<file path="src/rtl/alu_word_sequencer.sv">
// Multi-precision front end for an n-bit combinational ALU: takes one WORDS*n-bit
// request, feeds it to the ALU one word per cycle (LSB first) and assembles the response.
module alu_word_sequencer #(
    parameter int n     = 4,
    parameter int WORDS = 4
) (
    input  logic               clk,
    input  logic               rst,
    // Handshakes: a transfer happens on a rising edge where valid and ready are both 1.
    // req_ready and rsp_valid are pure decodes of the registered state.
    input  logic               req_valid,
    output logic               req_ready,
    input  logic [3:0]         req_op,
    input  logic [WORDS*n-1:0] req_a,
    input  logic [WORDS*n-1:0] req_b,
    input  logic               req_cin,
    output logic [n-1:0]       ALUA,
    output logic [n-1:0]       ALUB,
    output logic               ALUFlagIn,
    output logic [3:0]         ALUControl,
    input  logic [n-1:0]       ALUResult,
    input  logic               ALUFlagC,
    input  logic               ALUFlagZ,
    output logic               rsp_valid,
    input  logic               rsp_ready,
    output logic [WORDS*n-1:0] rsp_result,
    output logic               rsp_carry,
    output logic               rsp_zero,
    output logic               rsp_err,
    output logic [1:0]         dbg_state
);

    localparam int W  = WORDS * n;
    localparam int IW = (WORDS > 1) ? $clog2(WORDS) : 1;
    localparam logic [IW-1:0] LAST = IW'(WORDS - 1);

    localparam logic [3:0] OP_AND = 4'd0;
    localparam logic [3:0] OP_OR  = 4'd1;
    localparam logic [3:0] OP_ADD = 4'd2;
    localparam logic [3:0] OP_NOT = 4'd5;
    localparam logic [3:0] OP_XOR = 4'd7;

    typedef enum logic [1:0] {
        IDLE = 2'd0,
        RUN  = 2'd1,
        DONE = 2'd2
    } state_t;

    state_t        state;
    logic [IW-1:0] idx;
    logic [IW-1:0] nidx;
    logic [W-1:0]  a_q;
    logic [W-1:0]  b_q;
    logic [3:0]    op_q;
    logic          zero_acc;
    logic          supported;
    logic          is_add_q;
    logic [n-1:0]  a_next;
    logic [n-1:0]  b_next;

    always_comb begin
        supported = (req_op == OP_AND) || (req_op == OP_OR) || (req_op == OP_ADD) ||
                    (req_op == OP_NOT) || (req_op == OP_XOR);
        is_add_q  = (op_q == OP_ADD);
        // Wrap on the last word so the select never reaches past the operand.
        nidx      = (idx == LAST) ? '0 : idx + 1'b1;
        a_next    = a_q[int'(nidx)*n +: n];
        b_next    = b_q[int'(nidx)*n +: n];
    end

    assign req_ready = (state == IDLE);
    assign rsp_valid = (state == DONE);
    assign dbg_state = state;

    always_ff @(posedge clk or posedge rst) begin
        if (rst) begin
            state      <= IDLE;
            idx        <= '0;
            a_q        <= '0;
            b_q        <= '0;
            op_q       <= '0;
            zero_acc   <= 1'b0;
            ALUA       <= '0;
            ALUB       <= '0;
            ALUFlagIn  <= 1'b0;
            ALUControl <= '0;
            rsp_result <= '0;
            rsp_carry  <= 1'b0;
            rsp_zero   <= 1'b0;
            rsp_err    <= 1'b0;
        end else begin
            case (state)
                IDLE: begin
                    if (req_valid) begin
                        if (supported) begin
                            a_q        <= req_a;
                            b_q        <= req_b;
                            op_q       <= req_op;
                            idx        <= '0;
                            zero_acc   <= 1'b1;
                            ALUA       <= req_a[n-1:0];
                            ALUB       <= req_b[n-1:0];
                            ALUControl <= req_op;
                            ALUFlagIn  <= (req_op == OP_ADD) & req_cin;
                            state      <= RUN;
                        end else begin
                            // Unsupported opcode never touches the ALU.
                            rsp_result <= '0;
                            rsp_carry  <= 1'b0;
                            rsp_zero   <= 1'b0;
                            rsp_err    <= 1'b1;
                            state      <= DONE;
                        end
                    end
                end
                RUN: begin
                    rsp_result[int'(idx)*n +: n] <= ALUResult;
                    zero_acc <= zero_acc & ALUFlagZ;
                    if (idx != LAST) begin
                        idx       <= nidx;
                        ALUA      <= a_next;
                        ALUB      <= b_next;
                        ALUFlagIn <= is_add_q & ALUFlagC;
                    end else begin
                        rsp_carry <= is_add_q & ALUFlagC;
                        rsp_zero  <= zero_acc & ALUFlagZ;
                        rsp_err   <= 1'b0;
                        state     <= DONE;
                    end
                end
                DONE: begin
                    if (rsp_ready) begin
                        ALUA       <= '0;
                        ALUB       <= '0;
                        ALUFlagIn  <= 1'b0;
                        ALUControl <= '0;
                        state      <= IDLE;
                    end
                end
                default: state <= IDLE;
            endcase
        end
    end

endmodule

</file>
<file path="config.mk">
export PLATFORM = ihp-sg13g2
export DESIGN_NAME = alu_word_sequencer
export DESIGN_NICKNAME = d
export VERILOG_FILES = /design/src/rtl/alu_word_sequencer.sv
export SDC_FILE = /design/constraint.sdc
export NUM_CORES = 1
export LEC_CHECK = 0
export ABC_AREA = 0
export BUFFER_PORTS_ARGS = -buffer_cell sg13g2_buf_4
export CORE_MARGIN = 24
export CORE_UTILIZATION = 46
export DETAILED_ROUTE_END_ITERATION = 10
export PLACE_DENSITY = 0.7
export SLEW_MARGIN = 0
export SYNTH_ARGS = -nofsm -noshare
export SYNTH_HDL_FRONTEND = slang
export SYNTH_SLANG_ARGS = --single-unit
</file>
<file path="constraint.sdc">
create_clock -name clk -period 4.5 [get_ports clk]
set_input_delay 0.225 -clock clk [delete_from_list [all_inputs] [get_ports clk]]
set_output_delay 0.225 -clock clk [all_outputs]
set_load 0.005 [all_outputs]
</file>
<file path="ihp-sg13g2_excerpts/config.mk">
# Excerpt of ihp-sg13g2/config.mk
# A value set with ?= is a default, which the design's own settings replace.
export DONT_USE_CELLS += \
sg13g2_lgcp_1 \
sg13g2_sighold \
sg13g2_slgcp_1 \
sg13g2_dfrbp_2
export MIN_ROUTING_LAYER    ?= Metal2
export MAX_ROUTING_LAYER    ?= Metal5
</file>
<file path="ihp-sg13g2_excerpts/tech.lef">
# Excerpt of ihp-sg13g2/lef/sg13g2_tech.lef
LAYER Metal1
  TYPE ROUTING ;
  DIRECTION HORIZONTAL ;
  PITCH 0.42 ;
  WIDTH 0.16 ;
END Metal1
LAYER Metal2
  TYPE ROUTING ;
  DIRECTION VERTICAL ;
  PITCH 0.48 ;
  WIDTH 0.20 ;
END Metal2
LAYER Metal3
  TYPE ROUTING ;
  DIRECTION HORIZONTAL ;
  PITCH 0.42 ;
  WIDTH 0.20 ;
END Metal3
LAYER Metal4
  TYPE ROUTING ;
  DIRECTION VERTICAL ;
  PITCH 0.48 ;
  WIDTH 0.20 ;
END Metal4
LAYER Metal5
  TYPE ROUTING ;
  DIRECTION HORIZONTAL ;
  PITCH 0.42 ;
  WIDTH 0.20 ;
END Metal5
# Excerpt of ihp-sg13g2/lef/sg13g2_stdcell.lef
SITE CoreSite
  CLASS CORE ;
  SIZE 0.48 BY 3.78 ;
END CoreSite
</file>
<file path="ihp-sg13g2_excerpts/setRC.tcl">
# Excerpt of ihp-sg13g2/setRC.tcl
# kohm/um and pF/um, for estimates until the routed wires are extracted.
set_layer_rc -layer Metal2 -resistance 2.53519E-03 -capacitance 1.69121E-04
set_layer_rc -layer Metal3 -resistance 1.54329E-03 -capacitance 1.82832E-04
set_layer_rc -layer Metal4 -resistance 6.31424E-04 -capacitance 1.66454E-04
set_layer_rc -layer Metal5 -resistance 6.84051E-04 -capacitance 8.57431E-05
set_wire_rc -signal -resistance 2.07259E-03 -capacitance 1.73072E-04
set_wire_rc -clock -resistance 2.48603E-03 -capacitance 1.44812E-04
</file>
<file path="ihp-sg13g2_excerpts/cells.lib">
/* Excerpt of the cell library that the flow read, with its values unchanged. It holds, for a
   selection of cell families, the type with the most total area after synthesis of run 1. Some
   cells of the worst setup path after layout of run 1 are included. Some of that path's arcs have
   their delay table, in full. Of an arc's conditions, only those that set its delay on the path are
   kept. Other cells, attributes and tables are omitted. */
/* ihp-sg13g2/lib/sg13g2_stdcell_typ_1p20V_25C.lib */
library (sg13g2_stdcell_typ_1p20V_25C) {
  delay_model : table_lookup;
  capacitive_load_unit (1,pf);
  leakage_power_unit : "1pW";
  time_unit : "1ns";
  voltage_unit : "1V";
  nom_temperature : 25;
  nom_voltage : 1.2;
  operating_conditions (sg13g2_stdcell_typ_1p20V_25C) {
    process : 1;
    temperature : 25;
    voltage : 1.2;
  }
  lu_table_template (TIMING_DELAY_7x7ds1) {
    variable_1 : input_net_transition;
    variable_2 : total_output_net_capacitance;
  }
  cell (sg13g2_a22oi_1) {
    area : 10.8486;
    pin (Y) {
      direction : "output";
      function : "!((A1*A2)+(B1*B2))";
      timing () {
        related_pin : "A1";
        timing_sense : negative_unate;
        timing_type : combinational;
        when : "(A2 * B1)";
        cell_fall (TIMING_DELAY_7x7ds1) {
          index_1 ("0.0186, 0.0966, 0.174, 0.3294, 0.6408, 1.263, 2.5074");
          index_2 ("0.001, 0.0234, 0.039, 0.0648, 0.108, 0.18, 0.3");
          values ( \
            "0.0444888, 0.13967, 0.203851, 0.309468, 0.486088, 0.779738, 1.26916", \
            "0.0760862, 0.181709, 0.246306, 0.351995, 0.528418, 0.822452, 1.31172", \
            "0.0964667, 0.219119, 0.286968, 0.394017, 0.570446, 0.864198, 1.35382", \
            "0.125164, 0.278817, 0.357611, 0.473245, 0.653671, 0.947439, 1.43627", \
            "0.165257, 0.368365, 0.467166, 0.605635, 0.80794, 1.11461, 1.60538", \
            "0.218782, 0.495993, 0.626001, 0.805434, 1.05386, 1.40935, 1.93562", \
            "0.289321, 0.667657, 0.847273, 1.08691, 1.41549, 1.86299, 2.49097" \
          );
        }
      }
    }
    pin (A1) {
      direction : "input";
      capacitance : 0.00310361;
    }
    pin (A2) {
      direction : "input";
      capacitance : 0.00309569;
    }
    pin (B1) {
      direction : "input";
      capacitance : 0.00303787;
    }
    pin (B2) {
      direction : "input";
      capacitance : 0.00301539;
    }
  }
  cell (sg13g2_dfrbpq_1) {
    area : 48.9888;
    cell_leakage_power : 510.516;
    pin (Q) {
      direction : "output";
      function : "IQ";
      timing () {
        related_pin : "CLK";
        timing_sense : non_unate;
        timing_type : rising_edge;
        cell_rise (TIMING_DELAY_7x7ds1) {
          index_1 ("0.0186, 0.0966, 0.174, 0.3294, 0.6408, 1.263, 2.5074");
          index_2 ("0.001, 0.0234, 0.039, 0.0648, 0.108, 0.18, 0.3");
          values ( \
            "0.156312, 0.221556, 0.264872, 0.336742, 0.456284, 0.655461, 0.98727", \
            "0.193883, 0.259702, 0.303134, 0.374646, 0.494267, 0.693571, 1.02603", \
            "0.219552, 0.28525, 0.328671, 0.400172, 0.519756, 0.718981, 1.05283", \
            "0.258003, 0.323679, 0.367198, 0.438686, 0.558207, 0.75734, 1.0894", \
            "0.313349, 0.378983, 0.422406, 0.494019, 0.613563, 0.812697, 1.14462", \
            "0.389671, 0.455303, 0.498808, 0.570266, 0.689911, 0.889149, 1.22102", \
            "0.492522, 0.55849, 0.601935, 0.673454, 0.793027, 0.992345, 1.32417" \
          );
        }
      }
    }
    pin (CLK) {
      direction : "input";
      capacitance : 0.00276968;
    }
    pin (D) {
      direction : "input";
      capacitance : 0.00141962;
    }
    pin (RESET_B) {
      direction : "input";
      capacitance : 0.00508666;
    }
    ff (IQ,IQN) {
      clear : "RESET_B'";
      clocked_on : "CLK";
      next_state : "D";
    }
  }
  cell (sg13g2_mux2_1) {
    area : 18.144;
    cell_leakage_power : 246.339;
    pin (X) {
      direction : "output";
      function : "(!S*A0)+(S*A1)";
    }
    pin (A0) {
      direction : "input";
      capacitance : 0.00278055;
    }
    pin (A1) {
      direction : "input";
      capacitance : 0.00288461;
    }
    pin (S) {
      direction : "input";
      capacitance : 0.00505031;
    }
  }
  cell (sg13g2_nand2_1) {
    area : 7.2576;
    cell_leakage_power : 81.2456;
    pin (Y) {
      direction : "output";
      function : "!(A*B)";
      timing () {
        related_pin : "B";
        timing_sense : negative_unate;
        timing_type : combinational;
        cell_rise (TIMING_DELAY_7x7ds1) {
          index_1 ("0.0186, 0.0966, 0.174, 0.3294, 0.6408, 1.263, 2.5074");
          index_2 ("0.001, 0.0234, 0.039, 0.0648, 0.108, 0.18, 0.3");
          values ( \
            "0.0264791, 0.090237, 0.133536, 0.204924, 0.324401, 0.523744, 0.855106", \
            "0.0522366, 0.133473, 0.178013, 0.249646, 0.36911, 0.568743, 0.899858", \
            "0.0659379, 0.1681, 0.217453, 0.29175, 0.411651, 0.610547, 0.942475", \
            "0.0840519, 0.222351, 0.284003, 0.369849, 0.497313, 0.699015, 1.03054", \
            "0.106256, 0.301444, 0.384298, 0.495999, 0.649235, 0.869541, 1.20945", \
            "0.131124, 0.403961, 0.522651, 0.673976, 0.877915, 1.15026, 1.53505", \
            "0.154918, 0.530652, 0.699457, 0.919187, 1.20134, 1.57142, 2.06205" \
          );
        }
      }
    }
    pin (A) {
      direction : "input";
      capacitance : 0.00288593;
    }
    pin (B) {
      direction : "input";
      capacitance : 0.00297812;
    }
  }
}
</file>
### Use of the excerpt's cells after synthesis of run 1

Instances and area
* dfrbpq_1: number 73, area of all instances 3576.2 um2
* mux2_1: number 57, area of all instances 1034.2 um2
* nand2_1: number 38, area of all instances 275.8 um2
* a22oi_1: number 21, area of all instances 227.8 um2
* types not in the excerpt (24): number 127, area of all instances 1219.3 um2
* all cells: number 316, area of all instances 6333.3 um2

### Worst setup path after layout of run 1, arc by arc

With extracted wires. A load is pins plus wire; the timer also models wire resistance, so a delay can differ from the table's value at that load.

* kind: reg2reg
* clock arrival at the launching flip-flop: 0.3334 ns

Arcs
* dfrbpq_1: arc CLK->Q, transitions rise->rise, wire delay to the input 0.0000 ns, input slew 0.0322 ns, output load 0.0088 pF, cell delay 0.1856 ns, arrival at the output 0.5190 ns
* buf_1: arc A->X, transitions rise->rise, wire delay to the input 0.0000 ns, input slew 0.0455 ns, output load 0.0318 pF, cell delay 0.1505 ns, arrival at the output 0.6694 ns
* nor2b_1: arc B_N->Y, transitions rise->rise, wire delay to the input 0.0002 ns, input slew 0.1354 ns, output load 0.0361 pF, cell delay 0.3207 ns, arrival at the output 0.9904 ns
* a22oi_1: arc A1->Y, transitions rise->fall, wire delay to the input 0.0001 ns, input slew 0.3083 ns, output load 0.0064 pF, cell delay 0.1574 ns, arrival at the output 1.1478 ns
* nand2_1: arc B->Y, transitions fall->rise, wire delay to the input 0.0001 ns, input slew 0.1094 ns, output load 0.0086 pF, cell delay 0.0830 ns, arrival at the output 1.2310 ns
* buf_1: arc A->X, transitions rise->rise, wire delay to the input 0.0001 ns, input slew 0.1129 ns, output load 0.0596 pF, cell delay 0.2537 ns, arrival at the output 1.4847 ns
* mux2_1: arc S->X, transitions rise->fall, wire delay to the input 0.0018 ns, input slew 0.2471 ns, output load 0.0048 pF, cell delay 0.2188 ns, arrival at the output 1.7053 ns

* arrival: 1.7054 ns
* required time: 4.7166 ns
* path slack: 3.0112 ns

==> results of run 1 <==
[sequential cells by signal, indices dropped and copies added (netlist names), 4 cells and up]
name and count:
a_q 16, ALUControl 4, b_q 16, rsp_result 16, ALUB 4, op_q 4
ALUA 4
[cell type report]
type	count	share of cell area (%)
sequential	73	44.9
multi-input combinational	215	31.2
timing repair buffer	114	17.8
clock buffer	17	4.92
inverter	11	0.751
clock inverter	7	0.478
[worst min-delay path, delay by kind of cell]
kind,cells,cell delay [ns]
AOI/OAI and AO/OA,1,0.04
buffers and inverters,1,0.06
and+or+nand+nor,1,0.05
[worst max-delay path by stage]
stage	startpoint	endpoint	slack [ns]	cells after the start
global route	dbg_state[1]	ALUB[3]	2.87	7
floorplan	rst	ALUA[0]	2.80	1
CTS	dbg_state[1]	ALUB[3]	3.01	7
global placement	req_valid	b_q[4]	2.89	6
finish	dbg_state[0]	ALUB[3]	3.01	6
detailed placement	req_valid	b_q[4]	2.83	6
[power by group]
group | internal (W) | switching [W]
registers | 0.00129 | 0.000116
clock network | 0.000273 | 0.000176
logic | 0.000434 | 0.000309
[per-stage QoR]
| step | worst slack (ns) | util, % | std cells |
|---|---|---|---|
| global route | 2.87 | 60.0 | 437 |
| global placement | 2.89 | 56.8 | 413 |
| finish | 3.01 | 60.0 | 437 |
| floorplan | 2.80 | - | 316 |
| detailed placement | 2.83 | 56.8 | 413 |
| CTS | 3.01 | 60.0 | 437 |
[kinds of logic (layout without fill, tap and decap cells)]
| family | count (synthesis) | after routing | share of synthesized area [%] |
|---|---|---|---|
| compound gates | 51 | 51 | 7.95 |
| mux | 57 | 57 | 16.3 |
| buf+inv | 28 | 149 | 4.33 |
| simple gates | 106 | 106 | 14.7 |
| flops | 73 | 73 | 56.5 |
| xor+xnor | 1 | 1 | 0.229 |
[cells in the final DEF (no fill, tap or decap)]
cell / Yosys / final
a21o_1: 1 / 1
a21oi_1: 2 / 2
a22oi_1: 21 / 21
and2_1: 4 / 4
and3_1: 1 / 1
and3_2: 1 / 1
and4_1: 1 / 1
and4_2: 1 / 1
buf_1: 6 / 32
buf_4: 5 / 83
buf_8: 3 / 16
dfrbpq_1: 73 / 73
inv_1: 11 / 18
mux2_1: 57 / 57
nand2_1: 38 / 38
nand2b_1: 13 / 13
nand3_1: 24 / 24
nand3b_1: 3 / 3
nand4_1: 3 / 3
nor2_1: 5 / 5
nor2_2: 1 / 1
nor2b_1: 8 / 8
nor3_1: 1 / 1
nor3_2: 1 / 1
o21ai_1: 27 / 27
or2_2: 1 / 1
xnor2_1: 1 / 1
[per-layer routing]
layer / GRT usage [%] / wire length (µm) / up-vias
Metal1: - / - / 1412
Metal2: 16.0 / 6700 / 1186
Metal3: 10.8 / 5910 / 25
Metal4: 0.0336 / 102 / 0
Metal5: 0 / 0 / -
==> metrics.txt, run 1 <==
Setup Fix Bufs, Post-CTS 0; FF-to-FF Start dbg_state[0]; HP Class in2reg; Clock Latency Late Sink 0.34 ns; ys flop type dfrbpq_1; Initial DRT Pass Iterations 4; maxcap violations 0; n_taps 0; Std-Cell Rows 30; final count of hold timing violations 0; first-pass GRT wire length 19,700 µm; CP peak stage delay 0.32 ns; detailed placement HPWL 10,000 µm; CTS root buf buf_4; Initial Util 47.7%; worst path bufs/invs 2; outcome complete, but fails checks; ant diodes 0; Chip Width 165 µm; maximum root-to-sink buffer count 2; Worst EP required 4.72 ns; largest net degree at the start of global routing 17; clock slew seen by the registers of the worst setup and hold paths 0.03 ns; critical path type reg2reg; net count after synthesis 363; r2r endpoint ALUB[3]; Post-route DRC 0; Max VDD drop 0.00414 V; P&R area growth vs syn 25.9%; post-route ant nets 0; synthesized area 6330 µm²; Die Span Y 165 µm; Post-DP Area 7540 µm²; final-stage net count 479; cell family with most CP delay buffers and inverters; hold slack final 0.0789 ns; register area share after synthesis 56.5%; Hold Path Origin req_op[1]; Sink Count 73; die area 27,300 µm²; CP arrival 1.71 ns; Max Freq 0.672 GHz; Worst Hold Depth 3; Synth warnings 1; Core ar. 13,300 µm²; failing checks max-fanout violations; Sum Neg Setup Slack 0 ns; CTS H-Tree Depth 4; power per cell area 325 nW/µm²; max-fanout violation count 1; DR iter-0 viols 136; final worst path period share 33.1%; flop-to-flop setup slack 3.01 ns; area leader, netlist dfrbpq_1; wire per inst 29.1 µm; unrepaired setup endpoints after global routing false; post-cts sizing count 0; cts bufs inserted 17; crit-path max FO 8; Critical Path Start Type flop; initial antenna violation count 0; cells along the critical path buf_1 > nor2b_1 > a22oi_1 > nand2_1 > buf_1 > mux2_1; Power Total 0.00259 W; slew margin rel. 82.0%; Fillers 664; Post-CTS Hold Fix Bufs 0; Worst path most repeated cell buf_1; routed wire length 12,700 µm; critical path capture point type flop; All-Layer GR Usage 6.56%; vias in the first global route 2,940; Slowest cell on crit path nor2b_1; num ports 83; flop and latch count out of synthesis 73; FF-to-FF path depth 6; Gate Count Post-Synth 316; Leak 395 nW; # port buffers 82; Synth top area share 56.5%; max-slew violation count 0; CTS tree built; share of cells above drive strength 1 23.8%; total grt overflow 0; Commonest cells post-synth dfrbpq_1, mux2_1, nand2_1; most frequent cell after synthesis dfrbpq_1; crit path time final 1.49 ns; leading post-synthesis cells by cell area dfrbpq_1, mux2_1, nand2_1, o21ai_1, a22oi_1; Vias/cell 6.00; syn avg cell area 20.0 µm²; placer's final routability congestion estimate 0.518; Setup Skew 0.00385 ns; final instance area 7970 µm²; distinct cell type count after synthesis 28; slew at the pin closest to its max-slew limit 0.452 ns; Sequential Area 3580 µm²; final number of setup-violating endpoints 0; Worst Hold End op_q[1]; multi-input logic area 2480 µm²; via count 2,623
(Power assumes the default switching activity.)
==> inputs of run 2 (changes only) <==
- PLACE_DENSITY: 0.7 -> 0.73
- clock period: 4.5 -> 1.25 ns (I/O delays scaled with it)
==> metrics.txt, run 2 (same netlist as run 1, synthesis figures left out) <==
outcome complete, but fails checks; failing checks max-fanout violations; final count of hold timing violations 0 (unchanged); post-route ant nets 0 (unchanged); maximum root-to-sink buffer count 2 (unchanged); # placed instances 422 (+2.2%); clock slew seen by the registers of the worst setup and hold paths 0.03 ns (about the same); sequential share of power 53.2% (-0.8 points); Vias/cell 5.89 (-1.9%); Post-route DRC 0 (unchanged); initial antenna violation count 0 (unchanged); multi-input logic area 2480 µm² (unchanged); unrepaired setup endpoints after global routing false; detailed placement HPWL 10,600 µm (+5.2%); critical path capture point type flop; Die Span Y 165 µm (unchanged); Core ar. 13,300 µm² (unchanged); CTS tree built; power per cell area 1090 nW/µm² (+230%); final worst path period share 90.6% (+58 points); All-Layer GR Usage 7.12% (+0.55 points); first-pass GRT wire length 21,500 µm (+9.3%); via count 2,886 (+10%); Max VDD drop 0.0154 V (+270%); Initial Util 47.7% (unchanged); crit path time final 1.13 ns (-0.356 ns); maxcap violations 0 (unchanged); max-fanout violation count 1 (unchanged); final setup margin 0.117 ns (-2.89 ns); final number of setup-violating endpoints 0 (unchanged); max-slew violation count 0 (unchanged); Worst Hold Depth 4 (+1); critical path type reg2reg; wire per inst 28.3 µm (-2.6%); cells along the critical path buf_1 > buf_1 > inv_1 > o21ai_1 > nand2_1 > nand3_1; slew margin rel. 88.5% (+6.5 points); Leak 360 nW (-8.9%); DR iter-0 viols 161 (+18%); Worst path most repeated cell buf_1; crit-path max FO 8 (unchanged); Setup Skew 0.00585 ns (+0.00200 ns); share of cells above drive strength 1 23.3% (-0.53 points); clock share of power 17.0% (-0.3 points); CTS H-Tree Depth 4 (unchanged); P&R area growth vs syn 38.3%; Comb pwr share 29.7% (+1.0 points); Critical Path Start Type flop; Slowest cell on crit path buf_1; slew at the pin closest to its max-slew limit 0.288 ns (-0.164 ns); Std-Cell Rows 30 (unchanged); num ports 83 (unchanged); n_taps 0 (unchanged); CP arrival 1.34 ns (-0.37 ns); final-stage net count 532 (+11%); Sink Count 73 (unchanged); placer's final routability congestion estimate 0.519 (+0.27%); vias in the first global route 3,191 (+8.5%); hold slack final 0.0122 ns (-0.0666 ns); commonest non-fill, non-tap cells in the layout buf_4, dfrbpq_1, mux2_1; HP Class in2reg; Sum Neg Setup Slack 0 ns (unchanged); ant diodes 0 (unchanged); Initial DRT Pass Iterations 4 (unchanged); Fillers 630 (-5.1%); Switch Pwr 0.00225 W (+270%); die area 27,300 µm² (unchanged); CP peak stage delay 0.20 ns (-0.12 ns); switching share of power 23.6% (+0.36 points); Internal Power 0.00729 W (+270%); # port buffers 82 (unchanged); fin cells 490 (+12%); total grt overflow 0 (unchanged); FF-to-FF path depth 6 (unchanged); Sequential Area 3580 µm² (unchanged); routed wire length 13,900 µm (+9.2%); CTS root buf buf_4; largest net degree at the start of global routing 17 (unchanged); Place WS 0.140 ns (-2.69 ns); cts bufs inserted 17 (unchanged); Chip Width 165 µm (unchanged); Clock Latency Late Sink 0.33 ns (about the same); post-cts sizing count 0 (unchanged); commonest non-fill, non-tap cell in the layout buf_4; Worst EP required 1.46 ns (-3.26 ns); Util after Layout 66.0% (+5.9 points); largest registers a_q (16), b_q (16), rsp_result (16); Max Freq 0.883 GHz (+31%)
==> run 2: worst max-delay path, delay by kind of cell (launching register included) <==
family          cells  cell delay (ns)
buf+inv             3             0.50
flops               1             0.19
simple gates        2             0.17
compound gates      1             0.15
==> run 2: area by class of cell <==
class / instances / area share [%]
clock buffers: 17 / 4.47
inverters: 11 / 0.704
repair buffers: 167 / 25.2
flip-flops and latches: 73 / 40.8
clock inverters: 7 / 0.435
multi-input cells: 215 / 28.3
==> run 2: power groups by stage <==
stage | combinational (W) | sequential [W] | clock, W
after floorplan | 0.00171 | 0.00496 | 0
after global placement | 0.00266 | 0.00508 | 0
after detailed placement | 0.00273 | 0.00511 | 0
after CTS | 0.00283 | 0.00508 | 0.00164
after global routing | 0.00312 | 0.00518 | 0.00175
final | 0.00283 | 0.00508 | 0.00162
==> run 2: path summary, 6_finish.rpt <==
kind                       slack, ns            end    startpoint
max reg2reg                     0.12  ALUControl[0]  dbg_state[0]
max in group asynchronous       0.46        ALUB[2]           rst
max                             0.12  ALUControl[0]  dbg_state[0]
min in group asynchronous       0.35        b_q[13]           rst
min                             0.01  ALUControl[3]     rsp_ready
min reg2reg                     0.27        op_q[3]       op_q[3]
==> run 2: per-layer routing <==
metal	share of wire, %	wire, µm	global-route usage [%]	up-vias
Metal5	0	0	0	-
Metal4	1.2	171	0	0
Metal3	44	6160	11.4	41
Metal2	54	7550	17.7	1328
Metal1	-	-	-	1517
==> run 2: repair_timing <==
| action | 4_1_cts | 5_1_grt |
|---|---|---|
| hold buffers | 41 | 0 |
| setup buffers | 0 | 3 |
| endpoints found under the setup margin | 0 | 5 |
| endpoints found under the hold margin | 59 | 0 |
==> run 2: metrics by stage <==
stage	instance area [µm²]	power, W
after CTS	8740	0.00956
after global routing	8760	0.0100
after floorplan	6340	0.00667
after global placement	7640	0.00774
after detailed placement	7640	0.00784
final	8760	0.00954
==> inputs of run 3 (changes only) <==
- clock period: 1.25 -> 1 ns (I/O delays scaled with it)
==> metrics.txt, run 3 (same netlist as run 1, synthesis figures left out) <==
failing checks max-fanout violations; # placed instances 436 (+3.3%); Sequential Area 3580 µm² (+0.15%); HP Class in2reg; CTS root buf buf_4; r2r endpoint op_q[0]; FF-to-FF path depth 6 (unchanged); die area 27,300 µm² (unchanged); final number of setup-violating endpoints 0 (unchanged); Initial DRT Pass Iterations 4 (unchanged); final-stage net count 551 (+3.6%); slew at the pin closest to its max-slew limit 0.237 ns (-0.0515 ns); final count of hold timing violations 0 (unchanged); Switch Pwr 0.00289 W (+28%); Clock Latency Late Sink 0.33 ns (about the same); largest net degree at the start of global routing 17 (unchanged); P&R area growth vs syn 45.0%; share of cells above drive strength 1 29.1% (+5.8 points); clock share of power 16.4% (-0.6 points); cts bufs inserted 17 (unchanged); CTS H-Tree Depth 4 (unchanged); crit path from req_valid; Leak 348 nW (-3.1%); fin cells 509 (+3.9%); final instance area 9190 µm² (+4.8%); unrepaired setup endpoints after global routing true; Place WS -0.123 ns (-0.263 ns); placer's final routability congestion estimate 0.504 (-2.9%); num ports 83 (unchanged); commonest non-fill, non-tap cell in the layout buf_4; routed wire length 14,200 µm (+2.0%); FF-to-FF Start dbg_state[0]; CP arrival 1.20 ns (-0.14 ns); ant diodes 0 (unchanged); critical path capture point type flop; power per cell area 1340 nW/µm² (+23%); max-slew violation count 0 (unchanged); crit path time final 0.998 ns; critical path type in2reg; via count 2,989 (+3.6%); Sink Count 73 (unchanged); maximum root-to-sink buffer count 2 (unchanged); sequential share of power 51.8% (-1.4 points); CTS tree built; Fillers 582 (-7.6%); final setup margin 0.00191 ns (-0.115 ns); Hold Path Origin ALUFlagC; maxcap violations 0 (unchanged); largest registers a_q (16), b_q (16), rsp_result (16); Chip Width 165 µm (unchanged); crit-path max FO 5 (-3); Std-Cell Rows 30 (unchanged); n_taps 0 (unchanged); Die Span Y 165 µm (unchanged); Power Total 0.0123 W (+29%); Post-route DRC 0 (unchanged); total grt overflow 0 (unchanged); # port buffers 82 (unchanged); multi-input logic area 2490 µm² (+0.29%); flop-to-flop setup slack 0.03 ns (-0.09 ns); Max VDD drop 0.0323 V (+110%); Core ar. 13,300 µm² (unchanged); slew margin rel. 90.6% (+2.1 points); Post-DP Area 7830 µm² (+2.5%); vias in the first global route 3,268 (+2.4%); max-fanout violation count 1 (unchanged); outcome complete, but fails checks; worst setup path endpoint op_q[0]; first-pass GRT wire length 21,600 µm (+0.57%); final worst path period share 99.8%; clock slew seen by the registers of the worst setup and hold paths 0.03 ns (about the same); Comb pwr share 31.8% (+2.1 points); Setup Skew 0.00270 ns (-0.00315 ns); detailed placement HPWL 10,600 µm (about the same); initial antenna violation count 0 (unchanged); post-route ant nets 0 (unchanged); switching share of power 23.5% (-0.098 points); Worst EP required 1.20 ns (-0.26 ns); Vias/cell 5.87 (-0.30%); Max Freq 1.00 GHz; All-Layer GR Usage 7.15% (+0.029 points); wire per inst 27.8 µm (-1.8%); DR iter-0 viols 123 (-24%); Critical Path Start Type input port; Internal Power 0.00942 W (+29%); commonest non-fill, non-tap cells in the layout buf_4, dfrbpq_1, mux2_1; Initial Util 47.7% (unchanged)
## run 3: layout make-up
type	instances	share of cell area, %
multi-input combinational	215	27.1
sequential	73	39.0
clock inverter	7	0.415
clock buffer	17	4.27
timing repair buffer	186	28.5
inverter	11	0.672
## run 3: what timing repair did
item,in CTS,in global routing
resized for setup,11,20
endpoints found under the hold margin,58,1
hold buffers,42,1
setup endpoints to repair,44,57
pin swaps,3,2
setup buffers,5,2
## run 3: power by group through the flow
| stage | Clock (W) | Sequential (W) | Combinational [W] |
|---|---|---|---|
| CTS | 0.00204 | 0.00638 | 0.00378 |
| finish | 0.00201 | 0.00638 | 0.00391 |
| detailed placement | 0 | 0.00640 | 0.00357 |
| global route | 0.00217 | 0.00651 | 0.00424 |
| floorplan | 0 | 0.00620 | 0.00216 |
| global placement | 0 | 0.00636 | 0.00349 |
## run 3: per-stage QoR
| step | util (%) | hold slack (ns) | TNS (ns) |
|---|---|---|---|
| 3_5_place_dp | 58.9 | 0.246 | -2.84 |
| 6_report | 69.2 | 0.0454 | 0 |
| 3_3_place_gp | 58.9 | 0.240 | -1.68 |
| 5_1_grt | 69.2 | 0.0523 | -0.0969 |
| 2_1_floorplan | - | 0.157 | 0 |
| 4_1_cts | 68.0 | 0.00290 | 0 |
## run 3: critical path, cell delays in order
cell	delay (ns)
dlygate4sd3_1	0.35
buf_4	0.09
nor2b_1	0.11
buf_2	0.10
and4_2	0.21
buf_2	0.12
nand2_1	0.10
o21ai_1	0.06
## run 3: metal layers
| layer | global-route usage (%) | routed length (µm) | up-vias |
|---|---|---|---|
| Metal5 | 0 | 0 | - |
| Metal2 | 17.7 | 7670 | 1374 |
| Metal4 | 0 | 197 | 0 |
| Metal1 | - | - | 1557 |
| Metal3 | 11.6 | 6300 | 58 |
## run 3: how the worst min path moves through the flow
stage	endpoint	slack [ns]	depth (start not counted)
floorplan	op_q[0]	0.16	2
global placement	op_q[1]	0.24	3
detailed placement	a_q[11]	0.25	2
CTS	b_q[4]	0.003	2
global route	rsp_carry	0.05	4
finish	rsp_carry	0.05	4
